Note: the PDK is modified. The flow below ran on ASAP7 with modified .lib files, in which the cells' delays, pin capacitances and power were randomly rescaled. The results are therefore not those of the original ASAP7. The other PDK files (.lef, .gds, wire RC) are unchanged.

--- src/rtl/pipe_hazard_if.sv ---
// Signal bundle between the 5-stage pipeline datapath and its hazard control unit.
// master = pipeline side (drives stage fields), slave = control unit (drives enables).
interface pipe_hazard_if #(
    parameter int unsigned CNT_W = 16
);
    logic [4:0]       ID_Rs;
    logic [4:0]       ID_Rt;
    logic             ID_rt_used;
    logic             EX_memread;
    logic [4:0]       EX_Rt;
    logic             MEM_memread;
    logic             MEM_memwrite;
    logic             mem_ready;
    logic             MEM_branch_taken;

    logic             pc_write;
    logic             pc_src_branch;
    logic             IF_ID_write;
    logic             IF_ID_flush;
    logic             ID_EX_bubble;
    logic             EX_MEM_flush;
    logic             pipe_write;
    logic [1:0]       hz_state;
    logic [CNT_W-1:0] stall_count;
    logic [CNT_W-1:0] flush_count;

    modport master (
        output ID_Rs, ID_Rt, ID_rt_used, EX_memread, EX_Rt,
        output MEM_memread, MEM_memwrite, mem_ready, MEM_branch_taken,
        input  pc_write, pc_src_branch, IF_ID_write, IF_ID_flush,
        input  ID_EX_bubble, EX_MEM_flush, pipe_write, hz_state,
        input  stall_count, flush_count
    );

    modport slave (
        input  ID_Rs, ID_Rt, ID_rt_used, EX_memread, EX_Rt,
        input  MEM_memread, MEM_memwrite, mem_ready, MEM_branch_taken,
        output pc_write, pc_src_branch, IF_ID_write, IF_ID_flush,
        output ID_EX_bubble, EX_MEM_flush, pipe_write, hz_state,
        output stall_count, flush_count
    );
endinterface

--- src/rtl/pipe_hazard_ctrl.sv ---
// Hazard control for the 5-stage MIPS pipeline: load-use stall, memory-wait freeze,
// taken-branch flush, with saturating stall/flush activity counters.
module pipe_hazard_ctrl #(
    parameter int unsigned CNT_W = 16
) (
    input  logic        clk,
    input  logic        rst,
    pipe_hazard_if.slave bus
);
    typedef enum logic [1:0] {
        StRun     = 2'd0,
        StMemWait = 2'd1,
        StFlush   = 2'd2
    } state_e;

    state_e           r_state;
    state_e           w_state_next;
    logic [CNT_W-1:0] r_stall_cnt;
    logic [CNT_W-1:0] r_flush_cnt;

    logic w_mem_busy;
    logic w_load_use;
    logic w_stall_inc;
    logic w_flush_inc;

    logic w_pc_write;
    logic w_pc_src_branch;
    logic w_if_id_write;
    logic w_if_id_flush;
    logic w_id_ex_bubble;
    logic w_ex_mem_flush;
    logic w_pipe_write;

    always_comb begin
        w_mem_busy = (bus.MEM_memread | bus.MEM_memwrite) & ~bus.mem_ready;
        w_load_use = bus.EX_memread & (bus.EX_Rt != 5'd0) &
                     ((bus.EX_Rt == bus.ID_Rs) | (bus.ID_rt_used & (bus.EX_Rt == bus.ID_Rt)));
    end

    always_comb begin
        w_pc_write      = 1'b1;
        w_pc_src_branch = 1'b0;
        w_if_id_write   = 1'b1;
        w_if_id_flush   = 1'b0;
        w_id_ex_bubble  = 1'b0;
        w_ex_mem_flush  = 1'b0;
        w_pipe_write    = 1'b1;
        w_stall_inc     = 1'b0;
        w_flush_inc     = 1'b0;
        w_state_next    = StRun;

        if (rst) begin
            // Drain the pipeline with bubbles while the PC is held.
            w_pc_write     = 1'b0;
            w_if_id_write  = 1'b0;
            w_if_id_flush  = 1'b1;
            w_id_ex_bubble = 1'b1;
            w_ex_mem_flush = 1'b1;
        end else if (w_mem_busy) begin
            w_pc_write    = 1'b0;
            w_if_id_write = 1'b0;
            w_pipe_write  = 1'b0;
            w_stall_inc   = 1'b1;
            w_state_next  = StMemWait;
        end else if (r_state != StFlush) begin
            // In FLUSH the ID and MEM fields belong to squashed slots, so they are ignored.
            if (bus.MEM_branch_taken) begin
                w_pc_src_branch = 1'b1;
                w_if_id_flush   = 1'b1;
                w_id_ex_bubble  = 1'b1;
                w_ex_mem_flush  = 1'b1;
                w_flush_inc     = 1'b1;
                w_state_next    = StFlush;
            end else if (w_load_use) begin
                w_pc_write     = 1'b0;
                w_if_id_write  = 1'b0;
                w_id_ex_bubble = 1'b1;
                w_stall_inc    = 1'b1;
            end
        end
    end

    always_ff @(posedge clk) begin
        if (rst) begin
            r_state     <= StRun;
            r_stall_cnt <= '0;
            r_flush_cnt <= '0;
        end else begin
            r_state <= w_state_next;
            if (w_stall_inc && (r_stall_cnt != {CNT_W{1'b1}})) begin
                r_stall_cnt <= r_stall_cnt + 1'b1;
            end
            if (w_flush_inc && (r_flush_cnt != {CNT_W{1'b1}})) begin
                r_flush_cnt <= r_flush_cnt + 1'b1;
            end
        end
    end

    assign bus.pc_write      = w_pc_write;
    assign bus.pc_src_branch = w_pc_src_branch;
    assign bus.IF_ID_write   = w_if_id_write;
    assign bus.IF_ID_flush   = w_if_id_flush;
    assign bus.ID_EX_bubble  = w_id_ex_bubble;
    assign bus.EX_MEM_flush  = w_ex_mem_flush;
    assign bus.pipe_write    = w_pipe_write;
    assign bus.hz_state      = r_state;
    assign bus.stall_count   = r_stall_cnt;
    assign bus.flush_count   = r_flush_cnt;
endmodule
--- src/flat_wrapper.sv ---
// flat-port wrapper written by rule: the top's interface ports become plain ports
module pipe_hazard_ctrl_flat 
#(
    parameter int unsigned CNT_W = 16
)
  (clk, rst, bus_ID_Rs, bus_ID_Rt, bus_ID_rt_used, bus_EX_memread, bus_EX_Rt, bus_MEM_memread, bus_MEM_memwrite, bus_mem_ready, bus_MEM_branch_taken, bus_pc_write, bus_pc_src_branch, bus_IF_ID_write, bus_IF_ID_flush, bus_ID_EX_bubble, bus_EX_MEM_flush, bus_pipe_write, bus_hz_state, bus_stall_count, bus_flush_count);
  pipe_hazard_if #(.CNT_W(CNT_W)) bus_i ();
  input  logic clk;
  input  logic rst;
  input wire logic [$bits(bus_i.ID_Rs)-1:0] bus_ID_Rs;
  input wire logic [$bits(bus_i.ID_Rt)-1:0] bus_ID_Rt;
  input wire logic [$bits(bus_i.ID_rt_used)-1:0] bus_ID_rt_used;
  input wire logic [$bits(bus_i.EX_memread)-1:0] bus_EX_memread;
  input wire logic [$bits(bus_i.EX_Rt)-1:0] bus_EX_Rt;
  input wire logic [$bits(bus_i.MEM_memread)-1:0] bus_MEM_memread;
  input wire logic [$bits(bus_i.MEM_memwrite)-1:0] bus_MEM_memwrite;
  input wire logic [$bits(bus_i.mem_ready)-1:0] bus_mem_ready;
  input wire logic [$bits(bus_i.MEM_branch_taken)-1:0] bus_MEM_branch_taken;
  output wire logic [$bits(bus_i.pc_write)-1:0] bus_pc_write;
  output wire logic [$bits(bus_i.pc_src_branch)-1:0] bus_pc_src_branch;
  output wire logic [$bits(bus_i.IF_ID_write)-1:0] bus_IF_ID_write;
  output wire logic [$bits(bus_i.IF_ID_flush)-1:0] bus_IF_ID_flush;
  output wire logic [$bits(bus_i.ID_EX_bubble)-1:0] bus_ID_EX_bubble;
  output wire logic [$bits(bus_i.EX_MEM_flush)-1:0] bus_EX_MEM_flush;
  output wire logic [$bits(bus_i.pipe_write)-1:0] bus_pipe_write;
  output wire logic [$bits(bus_i.hz_state)-1:0] bus_hz_state;
  output wire logic [$bits(bus_i.stall_count)-1:0] bus_stall_count;
  output wire logic [$bits(bus_i.flush_count)-1:0] bus_flush_count;
  assign bus_i.ID_Rs = bus_ID_Rs;
  assign bus_i.ID_Rt = bus_ID_Rt;
  assign bus_i.ID_rt_used = bus_ID_rt_used;
  assign bus_i.EX_memread = bus_EX_memread;
  assign bus_i.EX_Rt = bus_EX_Rt;
  assign bus_i.MEM_memread = bus_MEM_memread;
  assign bus_i.MEM_memwrite = bus_MEM_memwrite;
  assign bus_i.mem_ready = bus_mem_ready;
  assign bus_i.MEM_branch_taken = bus_MEM_branch_taken;
  assign bus_pc_write = bus_i.pc_write;
  assign bus_pc_src_branch = bus_i.pc_src_branch;
  assign bus_IF_ID_write = bus_i.IF_ID_write;
  assign bus_IF_ID_flush = bus_i.IF_ID_flush;
  assign bus_ID_EX_bubble = bus_i.ID_EX_bubble;
  assign bus_EX_MEM_flush = bus_i.EX_MEM_flush;
  assign bus_pipe_write = bus_i.pipe_write;
  assign bus_hz_state = bus_i.hz_state;
  assign bus_stall_count = bus_i.stall_count;
  assign bus_flush_count = bus_i.flush_count;
  pipe_hazard_ctrl #(.CNT_W(CNT_W)) u_core (.clk(clk), .rst(rst), .bus(bus_i));
endmodule
--- config.mk ---
export PLATFORM = asap7
export DESIGN_NAME = pipe_hazard_ctrl_flat
export DESIGN_NICKNAME = d
export VERILOG_FILES = /design/src/rtl/pipe_hazard_if.sv /design/src/rtl/pipe_hazard_ctrl.sv /design/src/flat_wrapper.sv
export SDC_FILE = /design/constraint.sdc
export NUM_CORES = 1
export LEC_CHECK = 0
export BC_NLDM_LIB_FILES = /design/modified/asap7sc7p5t_AO_RVT_FF_nldm_211120.lib /design/modified/asap7sc7p5t_INVBUF_RVT_FF_nldm_220122.lib /design/modified/asap7sc7p5t_OA_RVT_FF_nldm_211120.lib /design/modified/asap7sc7p5t_SIMPLE_RVT_FF_nldm_211120.lib /design/modified/asap7sc7p5t_SEQ_RVT_FF_nldm_220123.lib
export BUFFER_PORTS_ARGS = -buffer_cell BUFx2_ASAP7_75t_R
export CORE_MARGIN = 1.5
export CORE_UTILIZATION = 33
export CORNER = BC
export DETAILED_ROUTE_END_ITERATION = 8
export GPL_TIMING_DRIVEN = 0
export HOLD_SLACK_MARGIN = 10.0
export PLACE_DENSITY_LB_ADDON = 0.05
export SLEW_MARGIN = 20
export SYNTH_ARGS = -nofsm -noshare
export SYNTH_HDL_FRONTEND = slang
export SYNTH_SLANG_ARGS = --single-unit
--- constraint.sdc ---
# times in ps, capacitances in fF
create_clock -name clk -period 330 [get_ports clk]
set_clock_uncertainty 15 [all_clocks]
set_input_delay 66 -clock clk [delete_from_list [all_inputs] [get_ports clk]]
set_output_delay 66 -clock clk [all_outputs]
set_load 2 [all_outputs]
--- asap7_excerpts/config.mk ---
# From asap7/config.mk (excerpt)
# The design's config.mk overrides what is set with ?=.
export DONT_USE_CELLS          = *x1p*_ASAP7* *xp*_ASAP7*
export DONT_USE_CELLS          += SDF* ICG*
export PLACE_DENSITY ?= 0.60
export MIN_ROUTING_LAYER       ?= M2
export MIN_CLK_ROUTING_LAYER   ?= M4
export MAX_ROUTING_LAYER       ?= M7
--- asap7_excerpts/tech.lef ---
# From asap7/lef/asap7_tech_1x_201209.lef (excerpt)
LAYER M2
  TYPE ROUTING ;
  DIRECTION HORIZONTAL ;
  WIDTH 0.018 ;
  PITCH 0.045 0.036 ;
END M2
LAYER M3
  TYPE ROUTING ;
  DIRECTION VERTICAL ;
  PITCH 0.036 ;
  WIDTH 0.018 ;
END M3
LAYER M4
  TYPE ROUTING ;
  DIRECTION HORIZONTAL ;
  PITCH 0.048 ;
  WIDTH 0.024 ;
END M4
LAYER M5
  TYPE ROUTING ;
  DIRECTION VERTICAL ;
  PITCH 0.048 ;
  WIDTH 0.024 ;
END M5
LAYER M6
  TYPE ROUTING ;
  DIRECTION HORIZONTAL ;
  PITCH 0.064 ;
  WIDTH 0.032 ;
END M6
LAYER M7
  TYPE ROUTING ;
  DIRECTION VERTICAL ;
  PITCH 0.064 ;
  WIDTH 0.032 ;
  TYPE ROUTING ;
  DIRECTION VERTICAL ;
END M7
# From asap7/lef/asap7sc7p5t_28_R_1x_220121a.lef (excerpt)
SITE asap7sc7p5t
  CLASS CORE ;
  SIZE 0.054 BY 0.270 ;
END asap7sc7p5t
--- asap7_excerpts/setRC.tcl ---
# From asap7/setRC.tcl (excerpt)
# kohm/um and fF/um, for estimates until the routed wires are extracted.
set_layer_rc -layer M2 -resistance 4.62311E-02 -capacitance 1.84542E-01
set_layer_rc -layer M3 -resistance 3.63251E-02 -capacitance 1.53955E-01
set_layer_rc -layer M4 -resistance 2.03083E-02 -capacitance 1.89434E-01
set_layer_rc -layer M5 -resistance 1.93005E-02 -capacitance 1.71593E-01
set_layer_rc -layer M6 -resistance 1.18619E-02 -capacitance 1.76146E-01
set_layer_rc -layer M7 -resistance 1.25311E-02 -capacitance 1.47030E-01
set_wire_rc -signal -resistance 3.23151E-02 -capacitance 1.73323E-01
set_wire_rc -clock -resistance 5.13971E-02 -capacitance 1.44549E-01
--- asap7_excerpts/modified/cells.lib ---
/* modified .lib: these are not the original PDK's values */
/* Excerpt of the modified library that the flow read. Cells: for some kinds of gate, the type with
   the most instances after synthesis of run 1. It also covers part of the worst setup path after
   synthesis of run 1. Delay tables are given for some arcs of that path, cut to the rows and
   columns near its slews and loads. Where several tables fit an arc's edges, the slowest sets its
   delay; tables that set no delay on this path are left out. Further tables are examples, with
   their first few index points only. All files have the units and conditions of the first. Other
   cells, attributes and tables are omitted. */
/* /design/modified/asap7sc7p5t_AO_RVT_FF_nldm_211120.lib (modified) */
library (asap7sc7p5t_AO_RVT_FF_nldm_211120) {
  delay_model : table_lookup;
  capacitive_load_unit (1,ff);
  leakage_power_unit : "1pW";
  time_unit : "1ps";
  voltage_unit : "1V";
  nom_voltage : 0.77;
  lu_table_template (delay_template_7x7_x1) {
    variable_1 : input_net_transition;
    variable_2 : total_output_net_capacitance;
  }
  cell (AO21x1_ASAP7_75t_R) {
    area : 0.08748;
    leakage_power () {
      value : 73.8136;
    }
    pin (Y) {
      direction : output;
      function : "(A1 * A2) + (B)";
      timing () {
        related_pin : "B";
        timing_sense : positive_unate;
        timing_type : combinational;
        when : "(!A1 * A2)";
        cell_rise (delay_template_7x7_x1) {
          index_1 ("5, 10");
          index_2 ("1.44, 2.88");
          values ( \
            "16.5953, 21.8061", \
            "18.5381, 23.7652" \
          );
        }
      }
    }
    pin (A1) {
      direction : input;
      capacitance : 0.638608;
    }
    pin (A2) {
      direction : input;
      capacitance : 0.653198;
    }
    pin (B) {
      direction : input;
      capacitance : 0.653497;
    }
  }
  cell (AO32x1_ASAP7_75t_R) {
    area : 0.11664;
    pin (Y) {
      direction : output;
      function : "(A1 * A2 * A3) + (B1 * B2)";
      timing () {
        related_pin : "A1";
        timing_sense : positive_unate;
        timing_type : combinational;
        when : "(A2 * A3 * B1 * !B2)";
        cell_rise (delay_template_7x7_x1) {
          index_1 ("5, 10, 20");
          index_2 ("2.88, 5.76");
          values ( \
            "31.3303, 42.0156", \
            "33.1002, 43.764", \
            "36.6567, 47.3379" \
          );
        }
      }
    }
    pin (A1) {
      direction : input;
      capacitance : 0.572611;
    }
    pin (A2) {
      direction : input;
      capacitance : 0.483829;
    }
    pin (A3) {
      direction : input;
      capacitance : 0.532971;
    }
    pin (B1) {
      direction : input;
      capacitance : 0.500486;
    }
    pin (B2) {
      direction : input;
      capacitance : 0.456382;
    }
  }
}
/* /design/modified/asap7sc7p5t_INVBUF_RVT_FF_nldm_220122.lib (modified) */
library (asap7sc7p5t_INVBUF_RVT_FF_nldm_211120) {
  lu_table_template (delay_template_7x7_x1) {
    variable_1 : input_net_transition;
    variable_2 : total_output_net_capacitance;
  }
  power_lut_template (power_template_7x7_x1) {
    variable_1 : input_transition_time;
    variable_2 : total_output_net_capacitance;
  }
  cell (BUFx2_ASAP7_75t_R) {
    area : 0.0729;
    leakage_power () {
      value : 93.9369;
    }
    pin (Y) {
      direction : output;
      function : "A";
      timing () {
        related_pin : "A";
        timing_sense : positive_unate;
        timing_type : combinational;
        cell_fall (delay_template_7x7_x1) {
          index_1 ("10, 20, 40");
          index_2 ("1.44, 2.88");
          values ( \
            "11.5754, 13.2787", \
            "13.9821, 15.6921", \
            "17.6431, 19.4527" \
          );
        }
      }
    }
    pin (A) {
      direction : input;
      capacitance : 0.715532;
    }
  }
  cell (INVx1_ASAP7_75t_R) {
    area : 0.04374;
    leakage_power () {
      value : 19.8959;
    }
    pin (Y) {
      direction : output;
      function : "!A";
      timing () {
        related_pin : "A";
        timing_sense : negative_unate;
        timing_type : combinational;
        cell_rise (delay_template_7x7_x1) {
          index_1 ("5, 10");
          index_2 ("0.72, 1.44, 2.88");
          values ( \
            "6.69248, 9.2372, 14.2202", \
            "8.59699, 11.4041, 16.3647" \
          );
        }
      }
      internal_power () {
        related_pin : "A";
        rise_power (power_template_7x7_x1) {
          index_1 ("5, 10, 20");
          index_2 ("0.72, 1.44, 2.88");
          values ( \
            "0.193581, 0.199371, 0.204121", \
            "0.186386, 0.18987, 0.193397", \
            "0.188899, 0.190261, 0.191396" \
          );
        }
      }
    }
    pin (A) {
      direction : input;
      capacitance : 0.594833;
    }
  }
}
/* /design/modified/asap7sc7p5t_OA_RVT_FF_nldm_211120.lib (modified) */
library (asap7sc7p5t_OA_RVT_FF_nldm_211120) {
  lu_table_template (delay_template_7x7_x1) {
    variable_1 : input_net_transition;
    variable_2 : total_output_net_capacitance;
  }
  cell (OAI21x1_ASAP7_75t_R) {
    area : 0.11664;
    leakage_power () {
      value : 91.5746;
    }
    pin (Y) {
      direction : output;
      function : "(!A1 * !A2) + (!B)";
      timing () {
        related_pin : "A1";
        timing_sense : negative_unate;
        timing_type : combinational;
        cell_rise (delay_template_7x7_x1) {
          index_1 ("5, 10, 20");
          index_2 ("0.72, 1.44");
          values ( \
            "5.9468, 7.44123", \
            "7.12103, 8.59201", \
            "9.08068, 10.9001" \
          );
        }
      }
    }
    pin (A1) {
      direction : input;
      capacitance : 1.11529;
    }
    pin (A2) {
      direction : input;
      capacitance : 0.971028;
    }
    pin (B) {
      direction : input;
      capacitance : 1.241;
    }
  }
}
/* /design/modified/asap7sc7p5t_SIMPLE_RVT_FF_nldm_211120.lib (modified) */
library (asap7sc7p5t_SIMPLE_RVT_FF_nldm_250407) {
  lu_table_template (delay_template_7x7) {
    variable_1 : input_net_transition;
    variable_2 : total_output_net_capacitance;
  }
  power_lut_template (power_template_7x7) {
    variable_1 : input_transition_time;
    variable_2 : total_output_net_capacitance;
  }
  cell (AND3x1_ASAP7_75t_R) {
    area : 0.08748;
    cell_leakage_power : 52.8755;
    leakage_power () {
      value : 52.8755;
    }
    pin (Y) {
      direction : output;
      function : "(A * B * C)";
    }
    pin (A) {
      direction : input;
      capacitance : 0.653322;
    }
    pin (B) {
      direction : input;
      capacitance : 0.612447;
    }
    pin (C) {
      direction : input;
      capacitance : 0.645417;
    }
  }
  cell (AND5x1_ASAP7_75t_R) {
    area : 0.11664;
    pin (Y) {
      direction : output;
      function : "(A * B * C * D * E)";
      timing () {
        related_pin : "E";
        timing_sense : positive_unate;
        timing_type : combinational;
        cell_rise (delay_template_7x7) {
          index_1 ("5, 10, 20");
          index_2 ("5.76, 11.52, 23.04");
          values ( \
            "33.3085, 45.5616, 69.0258", \
            "33.8008, 46.0528, 69.5225", \
            "34.5802, 46.8315, 70.3052" \
          );
        }
      }
    }
    pin (A) {
      direction : input;
      capacitance : 0.565781;
    }
    pin (B) {
      direction : input;
      capacitance : 0.521039;
    }
    pin (C) {
      direction : input;
      capacitance : 0.519626;
    }
    pin (D) {
      direction : input;
      capacitance : 0.519304;
    }
    pin (E) {
      direction : input;
      capacitance : 0.560405;
    }
  }
  cell (NAND2x1_ASAP7_75t_R) {
    area : 0.08748;
    cell_leakage_power : 71.5623;
    leakage_power () {
      value : 71.5623;
    }
    pin (Y) {
      direction : output;
      function : "(!A) + (!B)";
      timing () {
        related_pin : "A";
        timing_sense : negative_unate;
        timing_type : combinational;
        cell_rise (delay_template_7x7) {
          index_1 ("5, 10, 20");
          index_2 ("0.72, 1.44, 2.88");
          values ( \
            "9.84877, 12.3916, 17.3346", \
            "11.9304, 14.4884, 19.465", \
            "15.6138, 18.6574, 23.8303" \
          );
        }
      }
    }
    pin (A) {
      direction : input;
      capacitance : 1.2732;
    }
    pin (B) {
      direction : input;
      capacitance : 1.27505;
    }
  }
  cell (NOR2x1_ASAP7_75t_R) {
    area : 0.08748;
    cell_leakage_power : 47.2491;
    leakage_power () {
      value : 47.2491;
    }
    pin (Y) {
      direction : output;
      function : "(!A * !B)";
      timing () {
        related_pin : "B";
        timing_sense : negative_unate;
        timing_type : combinational;
        cell_fall (delay_template_7x7) {
          index_1 ("20, 40, 80");
          index_2 ("1.44, 2.88");
          values ( \
            "8.45561, 11.5516", \
            "10.7425, 14.8055", \
            "13.7943, 19.1354" \
          );
        }
      }
    }
    pin (A) {
      direction : input;
      capacitance : 1.40538;
    }
    pin (B) {
      direction : input;
      capacitance : 1.42441;
    }
  }
  cell (OR3x1_ASAP7_75t_R) {
    area : 0.08748;
    cell_leakage_power : 61.8857;
    leakage_power () {
      value : 61.8857;
    }
    pin (Y) {
      direction : output;
      function : "(A) + (B) + (C)";
      timing () {
        related_pin : "A";
        timing_sense : positive_unate;
        timing_type : combinational;
        cell_rise (delay_template_7x7) {
          index_1 ("5, 10");
          index_2 ("0.72, 1.44");
          values ( \
            "9.98553, 12.0661", \
            "11.3922, 13.4754" \
          );
        }
      }
    }
    pin (A) {
      direction : input;
      capacitance : 0.62101;
    }
    pin (B) {
      direction : input;
      capacitance : 0.582528;
    }
    pin (C) {
      direction : input;
      capacitance : 0.613955;
    }
  }
  cell (XNOR2x2_ASAP7_75t_R) {
    area : 0.16038;
    cell_leakage_power : 148.19;
    leakage_power () {
      value : 148.19;
    }
    pin (Y) {
      direction : output;
      function : "(A * B) + (!A * !B)";
      timing () {
        related_pin : "A";
        timing_sense : non_unate;
        timing_type : combinational;
        cell_rise (delay_template_7x7) {
          index_1 ("5, 10");
          index_2 ("1.44, 2.88");
          values ( \
            "25.0897, 27.8333", \
            "26.4877, 29.2378" \
          );
        }
      }
      internal_power () {
        related_pin : "B";
        rise_power (power_template_7x7) {
          index_1 ("5, 10, 20");
          index_2 ("1.44, 2.88");
          values ( \
            "2.49846, 2.53789", \
            "2.47459, 2.51166", \
            "2.46012, 2.49793" \
          );
        }
      }
    }
    pin (A) {
      direction : input;
      capacitance : 1.0606;
    }
    pin (B) {
      direction : input;
      capacitance : 0.994053;
    }
  }
}
/* /design/modified/asap7sc7p5t_SEQ_RVT_FF_nldm_220123.lib (modified) */
library (asap7sc7p5t_SEQ_RVT_FF_nldm_220123) {
  lu_table_template (delay_template_7x7) {
    variable_1 : input_net_transition;
    variable_2 : total_output_net_capacitance;
  }
  power_lut_template (passive_power_template_7x1) {
    variable_1 : input_transition_time;
  }
  cell (DFFHQNx1_ASAP7_75t_R) {
    area : 0.2916;
    leakage_power () {
      value : 85.8979;
    }
    pin (QN) {
      direction : output;
      function : "IQN";
      timing () {
        related_pin : "CLK";
        timing_sense : non_unate;
        timing_type : rising_edge;
        cell_rise (delay_template_7x7) {
          index_1 ("5, 10, 20");
          index_2 ("0.72, 1.44, 2.88");
          values ( \
            "28.3541, 31.1524, 35.7276", \
            "29.6754, 32.4402, 37.0206", \
            "31.829, 34.629, 39.2034" \
          );
        }
      }
    }
    pin (CLK) {
      direction : input;
      capacitance : 0.50113;
      internal_power () {
        when : "(!D * !QN)";
        fall_power (passive_power_template_7x1) {
          index_1 ("5, 10");
          values ( \
            "1.29199, 1.28156" \
          );
        }
      }
    }
    pin (D) {
      direction : input;
      capacitance : 0.596496;
    }
    ff (IQN,IQNN) {
      clocked_on : "CLK";
      next_state : "!D";
    }
  }
}
The following results are with the modified .lib, not the original.
=== The excerpt's cells in the synthesized netlist of run 1 ===
{| class="wikitable"
|+ Cells by type
! cell type !! number !! area (um^2)
|-
| INVx1 || 42 || 1.837
|-
| DFFHQNx1 || 34 || 9.914
|-
| AND3x1 || 19 || 1.662
|-
| XNOR2x2 || 17 || 2.726
|-
| NAND2x1 || 13 || 1.137
|-
| OR3x1 || 12 || 1.050
|-
| NOR2x1 || 9 || 0.787
|-
| AO21x1 || 7 || 0.612
|-
| BUFx2 || 7 || 0.510
|-
| OAI21x1 || 6 || 0.700
|-
| AND5x1 || 1 || 0.117
|-
| AO32x1 || 1 || 0.117
|-
| types not in the excerpt (19) || 62 || 7.144
|-
| all cells || 230 || 28.314
|}

=== Worst setup path after synthesis of run 1, arc by arc ===
OpenSTA, ideal clock, no wires.

* Path kind: input -> output
* Input arrival: 66.0 ps

{| class="wikitable"
|+ Arcs
! cell type !! timing arc !! transitions !! input slew (ps) !! load capacitance (fF) !! arc delay (ps)
|-
| XNOR2x2 || A->Y || fall->rise || 0.0 || 0.56 || 22.0
|-
| AND5x1 || E->Y || rise->rise || 7.7 || 0.65 || 22.7
|-
| AO21x1 || B->Y || rise->rise || 9.2 || 1.82 || 19.6
|-
| AO32x1 || A1->Y || rise->rise || 18.5 || 3.92 || 40.0
|-
| NOR2x1 || B->Y || rise->fall || 37.4 || 2.72 || 13.9
|-
| BUFx2 || A->Y || fall->fall || 16.4 || 2.00 || 13.8
|}

* Data arrival time: 198.0 ps
* Required time: 249.0 ps
* Path slack: 51.0 ps

The following results are with the modified .lib, not the original.
==> metrics.txt, run 1 <==
pin count of the biggest net entering global routing 11; fraction of the cycle the final worst path needs 92.5%; Synth top cells by count 42 x INVx1_ASAP7_75t_R, 34 x DFFHQNx1_ASAP7_75t_R, 19 x AND3x1_ASAP7_75t_R, 17 x XNOR2x2_ASAP7_75t_R, 13 x NAND2x1_ASAP7_75t_R; Tightest Hold Check Type reg -> reg; clock latency on the worst-skew pair 30 ps; Buffers on Ports 62; clock sink count 34; full die area 150 µm²; clock slew seen by the registers of the worst setup and hold paths 19 ps; worst slew slack as a fraction of its limit 86.4%; horizontal die dimension 12.3 µm; shortest period the worst path allows 305 ps; crit path launch type input port; layout net count 322; share of cells above drive strength 1 43.8%; post-detailed-routing wire length 600 µm; net switching power 0.0761 mW; switching fraction of total power 17.3%; worst IR drop on VDD 2870 µV; leakage component of the power 18.9 nW; DRC violation total after the first TritonRoute iteration 20; Post-Syn Area 28.3 µm²; GR Overflow Total 0; Max Cap Violations 0; Clk network pwr share 23.6%; average footprint of a synthesized cell 0.123 µm²; Std-Cell Core Area 82.3 µm²; proportion of register bits with asynchronous set or reset after synthesis 0%; share of synthesized area occupied by flip-flops and latches 35.0%; TritonCTS clock tree built; H-tree depth 2; wire length of the first global-routing pass 972 µm; worst endpoint data arrival time 224 ps; setup-violating endpoint count in the final report 0; layout overhead on the synthesized area 24.8%; number of remaining DRC errors 0; type of destination of the critical path primary output; Comb power frac 13.0%; worst setup path endpoint bus_pc_write; Synth Register Bits 34; wire per inst 1.64 µm; power per cell area 12,500 mW/mm²; Distinct cells, synth 31; height of the die 12.3 µm; Boundary Pins 64; share of the core filled with cells 42.9%; share of the synthesized area in the top cell type 35.0%; unrepaired setup endpoints after global routing no; type of the setup path with the least slack in -> out; initial core utilization 34.4%; final max-slew violation count 0; maximum frequency from static timing analysis 3.28 GHz; Bufs on Longest Clock Path 2; via count normalized by instance count 5.87; logic depth of the worst register-to-register path 6; antenna diode instance count 0; status completed; TNS Setup 0 ps; required time of the critical path 249 ps; most frequently used cell type in the post-synthesis netlist INVx1_ASAP7_75t_R; number of global-route vias before repair 2,120; maximum fanout encountered on the critical timing path 4; final count of hold timing violations 0; origin of the critical flop-to-flop path u_core.bus.stall_count[0]; vias post-DR 2,141; ranking of synthesized cells by area DFFHQNx1_ASAP7_75t_R 35%, XNOR2x2_ASAP7_75t_R 9.6%, INVx1_ASAP7_75t_R 6.5%; Internal 0.364 mW; ys flop type DFFHQNx1_ASAP7_75t_R; number of buffers inserted during clock tree synthesis 5; placer's final routability congestion estimate 0.490; end of the worst register-to-register path u_core.bus.stall_count[8]; Yosys warning total 1; sequential share of power 63.4%; total power 0.440 mW; Total GRT Usage 4.93%; number of rows in the core area 33; number of nets in the synthesized netlist 253; HPWL after detailed placement 485 µm; remaining antenna violation count 0; hold_buf cts 0; Post-CTS Setup Repair Bufs 0; setup slack on the worst flop-to-flop path 83 ps; cell type contributing the most total cell area after synthesis DFFHQNx1_ASAP7_75t_R; actual transition at the worst max-transition pin 43.6 ps; total of cells resized after clock tree synthesis 0; synthesized instance count 230; critical path launch point bus_EX_Rt[1]; Clk Tree Root Cell BUFx2_ASAP7_75t_R; count of TritonRoute iterations in the first routing pass 2
[stage by stage]
step	cells	hold slack (ps)	area, µm²	setup WS [ps]
after floorplan	230	13.8	28.3	51.0
after global placement	358	14.7	34.8	25.3
after detailed placement	358	15.2	34.8	25.1
after CTS	365	15.2	35.3	24.6
after global routing	365	15.8	35.3	21.5
final	365	15.0	35.3	24.9
[area by class of cell]
class,count,area [µm²]
repair buffers,62,4.52
flip-flops and latches,34,9.91
well taps,66,1.92
multi-input cells,143,15.6
inverters,43,1.90
clock buffers,6,0.481
clock inverters,1,0.0875
plain buffers,10,0.889
fillers,467,46.9
[worst min path at each step]
stage / start / depth (start not counted) / endpoint / slack, ps
CTS: u_core.bus.flush_count[15] / 1 / u_core.bus.flush_count[15] / 15
detailed placement: u_core.bus.flush_count[15] / 1 / u_core.bus.flush_count[15] / 15
finish: u_core.bus.flush_count[15] / 1 / u_core.bus.flush_count[15] / 15
floorplan: u_core.bus.flush_count[15] / 1 / u_core.bus.flush_count[15] / 14
global placement: u_core.bus.flush_count[15] / 1 / u_core.bus.flush_count[15] / 15
global route: u_core.bus.flush_count[15] / 1 / u_core.bus.flush_count[15] / 16
[logic make-up after synthesis]
family	count (synthesis)	synth area share, %
xor gates and xnor gates	18	10.2
DFF	34	35.0
and+or+nand+nor	90	29.2
buffers and inverters	53	9.84
AOI/OAI and AO/OA	35	15.7
[worst max-delay path: stages]
cell	delay [ps]
BUFx2_ASAP7_75t_R	11
XNOR2x2_ASAP7_75t_R	25
AND5x1_ASAP7_75t_R	23
AO21x1_ASAP7_75t_R	21
AO32x1_ASAP7_75t_R	43
NOR2x1_ASAP7_75t_R	11
BUFx2_ASAP7_75t_R	12
BUFx2_ASAP7_75t_R	11
[flip-flops by register name (all words and copies together), names as in the netlist]
name,count
u_core.bus.hz_state,2
u_core.bus.flush_count,16
u_core.bus.stall_count,16
[metal layers]
metal / track usage, % / up-vias / wire length, µm
M2: 10.3 / 1106 / 253
M6: 0 / 0 / 0
M7: 0 / - / 0
M4: 2.53 / 41 / 47
M5: 1.89 / 0 / 33
M1: - / 897 / -
M3: 9.43 / 97 / 265
[power groups by stage]
stage	registers, mW	logic (mW)	clock network (mW)
2_1_floorplan	0.289	0.0395	0
3_3_place_gp	0.289	0.0577	0
3_5_place_dp	0.289	0.0576	0
4_1_cts	0.279	0.0577	0.105
5_1_grt	0.278	0.0592	0.110
6_report	0.279	0.0571	0.104
[cell usage in the layout, fill, tap and decap left out, drive strengths merged, types with 5 or more instances in the layout]
master,count
AND2,11
AND3,19
AND4,5
AO21,10
BUF,78
DFFHQN,34
INV,44
NAND2,13
NOR2,9
OA211,5
OAI21,6
OR2,7
OR3,12
OR4,9
XNOR2,18
Power figures use the tool's default switching activity.
==> run 2, diff against run 1 <==
CORE_MARGIN = 0.5   (was 1.5)
CTS_CLUSTER_SIZE = 14   (was default)
The following results are with the modified .lib, not the original.
==> run 2 against run 1 <==
Against the previous run:
- register-to-register slack better by 3 ps
- critical endpoint unchanged
- routed wire length shrank 10%
- setup slack gained 1.2 ps
- first-iteration DRC count is 80% higher
- global-route usage rose by 1.5 points
- total power down 2.9%
- maximum frequency up 0.39%
- clock power is 12% lower
- core utilization is 0.98 points lower
- largest power group unchanged
- non-clock buffer count is the same
- largest cell class unchanged
- highest routed layer unchanged
==> metrics.txt, run 2 (synthesized netlist as in run 1, its figures left out) <==
layout net count 322 (unchanged); layout overhead on the synthesized area 24.9% (about the same); Tightest Hold Check Type reg -> reg; status completed; total of cells resized after clock tree synthesis 0 (unchanged); leading cell types in the layout, fill and taps excluded 74 x BUFx2_ASAP7_75t_R, 44 x INVx1_ASAP7_75t_R, 34 x DFFHQNx1_ASAP7_75t_R; share of cells above drive strength 1 43.3% (-0.48 points); multi-input combinational cell area 15.6 µm² (unchanged); Std-Cell Core Area 84.3 µm² (+2.4%); type of destination of the critical path primary output; M4 WL post-DR 31 µm (-34%); H-tree depth 2 (unchanged); Buffers on Ports 62 (unchanged); Clk Tree Root Cell BUFx2_ASAP7_75t_R; via count normalized by instance count 5.69 (-3.0%); Fill cells 489 (+4.7%); M3 Routed Length 251 µm (-5.3%); horizontal die dimension 10.3 µm (-16%); placer's final routability congestion estimate 0.514 (+5.0%); Hold Path Origin u_core.bus.flush_count[15]; worst IR drop on VDD 2130 µV (-26%); worst slew slack as a fraction of its limit 86.6% (+0.19 points); remaining antenna violation count 0 (unchanged); required time of the critical path 249 ps (about the same); area of placed instances 34.8 µm² (+0.17%); hold_buf cts 0 (unchanged); antenna diode instance count 0 (unchanged); M2 wire length 232 µm (-8.3%); DRC violation total after the first TritonRoute iteration 36 (+80%); full die area 105 µm² (-30%); final count of hold timing violations 0 (unchanged); number of rows in the core area 34 (+3.0%); final max-slew violation count 0 (unchanged); GR Overflow Total 0 (unchanged); post-detailed-routing wire length 540 µm (-10%); Post-CTS Setup Repair Bufs 0 (unchanged); unrepaired setup endpoints after global routing no; power per cell area 12,100 mW/mm² (-3.0%); Max Cap Violations 0 (unchanged); cell area after layout 35.4 µm² (about the same); TritonCTS clock tree built; shortest period the worst path allows 304 ps (-1.20 ps); origin of the critical flop-to-flop path u_core.bus.stall_count[9]; pin count of the biggest net entering global routing 11 (unchanged); crit path launch type input port; number of remaining DRC errors 0 (unchanged); setup-violating endpoint count in the final report 0 (unchanged); actual transition at the worst max-transition pin 42.9 ps (-0.615 ps); worst endpoint data arrival time 223 ps (about the same); TNS Setup 0 ps (unchanged); Boundary Pins 64 (unchanged); vias post-DR 2,094 (-2.2%); most frequent standard cell in the layout excluding fill and tap cells BUFx2_ASAP7_75t_R; HPWL after detailed placement 422 µm (-13%); number of buffers inserted during clock tree synthesis 5 (unchanged); type of the setup path with the least slack in -> out; maximum frequency from static timing analysis 3.29 GHz (+0.39%); count of TritonRoute iterations in the first routing pass 2 (unchanged); leakage component of the power 18.8 nW (-0.45%); initial core utilization 33.6% (-0.82 points); clock latency on the worst-skew pair 30 ps (about the same); Bufs on Longest Clock Path 2 (unchanged); wire per inst 1.47 µm (-11%); critical path launch point bus_EX_Rt[0]; wire length of the first global-routing pass 882 µm (-9.3%); number of global-route vias before repair 2,083 (-1.7%); clock sink count 34 (unchanged); fraction of the cycle the final worst path needs 92.1% (-0.36 points); clock slew seen by the registers of the worst setup and hold paths 18 ps (about the same); maximum fanout encountered on the critical timing path 4 (unchanged); Total GRT Usage 6.39% (+1.5 points); height of the die 10.3 µm (-16%); share of the core filled with cells 42.0% (-0.98 points); Seq. cell area 9.91 µm² (unchanged)
run 2: where the power goes:
group          leakage [nW]  internal (mW)  switching (mW)
Clock                 0.295         0.0370          0.0544
Combinational          15.4         0.0373          0.0197
Sequential             3.19          0.277         0.00186
run 2: worst max-delay path, stage by stage:
cell and delay, ps:
BUFx2_ASAP7_75t_R 11, XNOR2x2_ASAP7_75t_R 25, AND5x1_ASAP7_75t_R 23, AO21x1_ASAP7_75t_R 21
AO32x1_ASAP7_75t_R 42, NOR2x1_ASAP7_75t_R 12, BUFx2_ASAP7_75t_R 12, BUFx2_ASAP7_75t_R 11
run 2: stage by stage:
stage / cells / power (mW) / setup slack, ps / hold slack (ps)
finish: 368 / 0.427 / 26.1 / 15.2
CTS: 368 / 0.430 / 25.5 / 15.4
detailed placement: 360 / 0.347 / 26.0 / 15.3
global placement: 360 / 0.347 / 25.2 / 15.1
global route: 368 / 0.435 / 20.4 / 16.2
floorplan: 230 / 0.329 / 51.0 / 13.8
run 2: area by class of cell:
type                    instances  share of cell area [%]
inverters                      43                    5.36
well taps                      68                    5.61
clock inverters                 3                   0.495
clock buffers                   5                    1.03
repair buffers                 62                    12.8
plain buffers                  10                    2.52
flip-flops and latches         34                    28.0
multi-input cells             143                    44.2
run 2: routing by layer:
layer,GRT usage (%),share of wire (%)
M2,14.1,43
M3,12.1,46
M4,2.66,5.7
M5,2.57,4.4
M6,0,0
M7,0,0
run 2: worst paths after layout:
check                           depth (start not counted)  slack (ps)                         end
worst max-delay path                                    8          26                bus_pc_write
worst min-delay path                                    1          15  u_core.bus.flush_count[15]
worst max register to register                          6          86   u_core.bus.stall_count[8]
worst min register to register                          1          15  u_core.bus.flush_count[15]
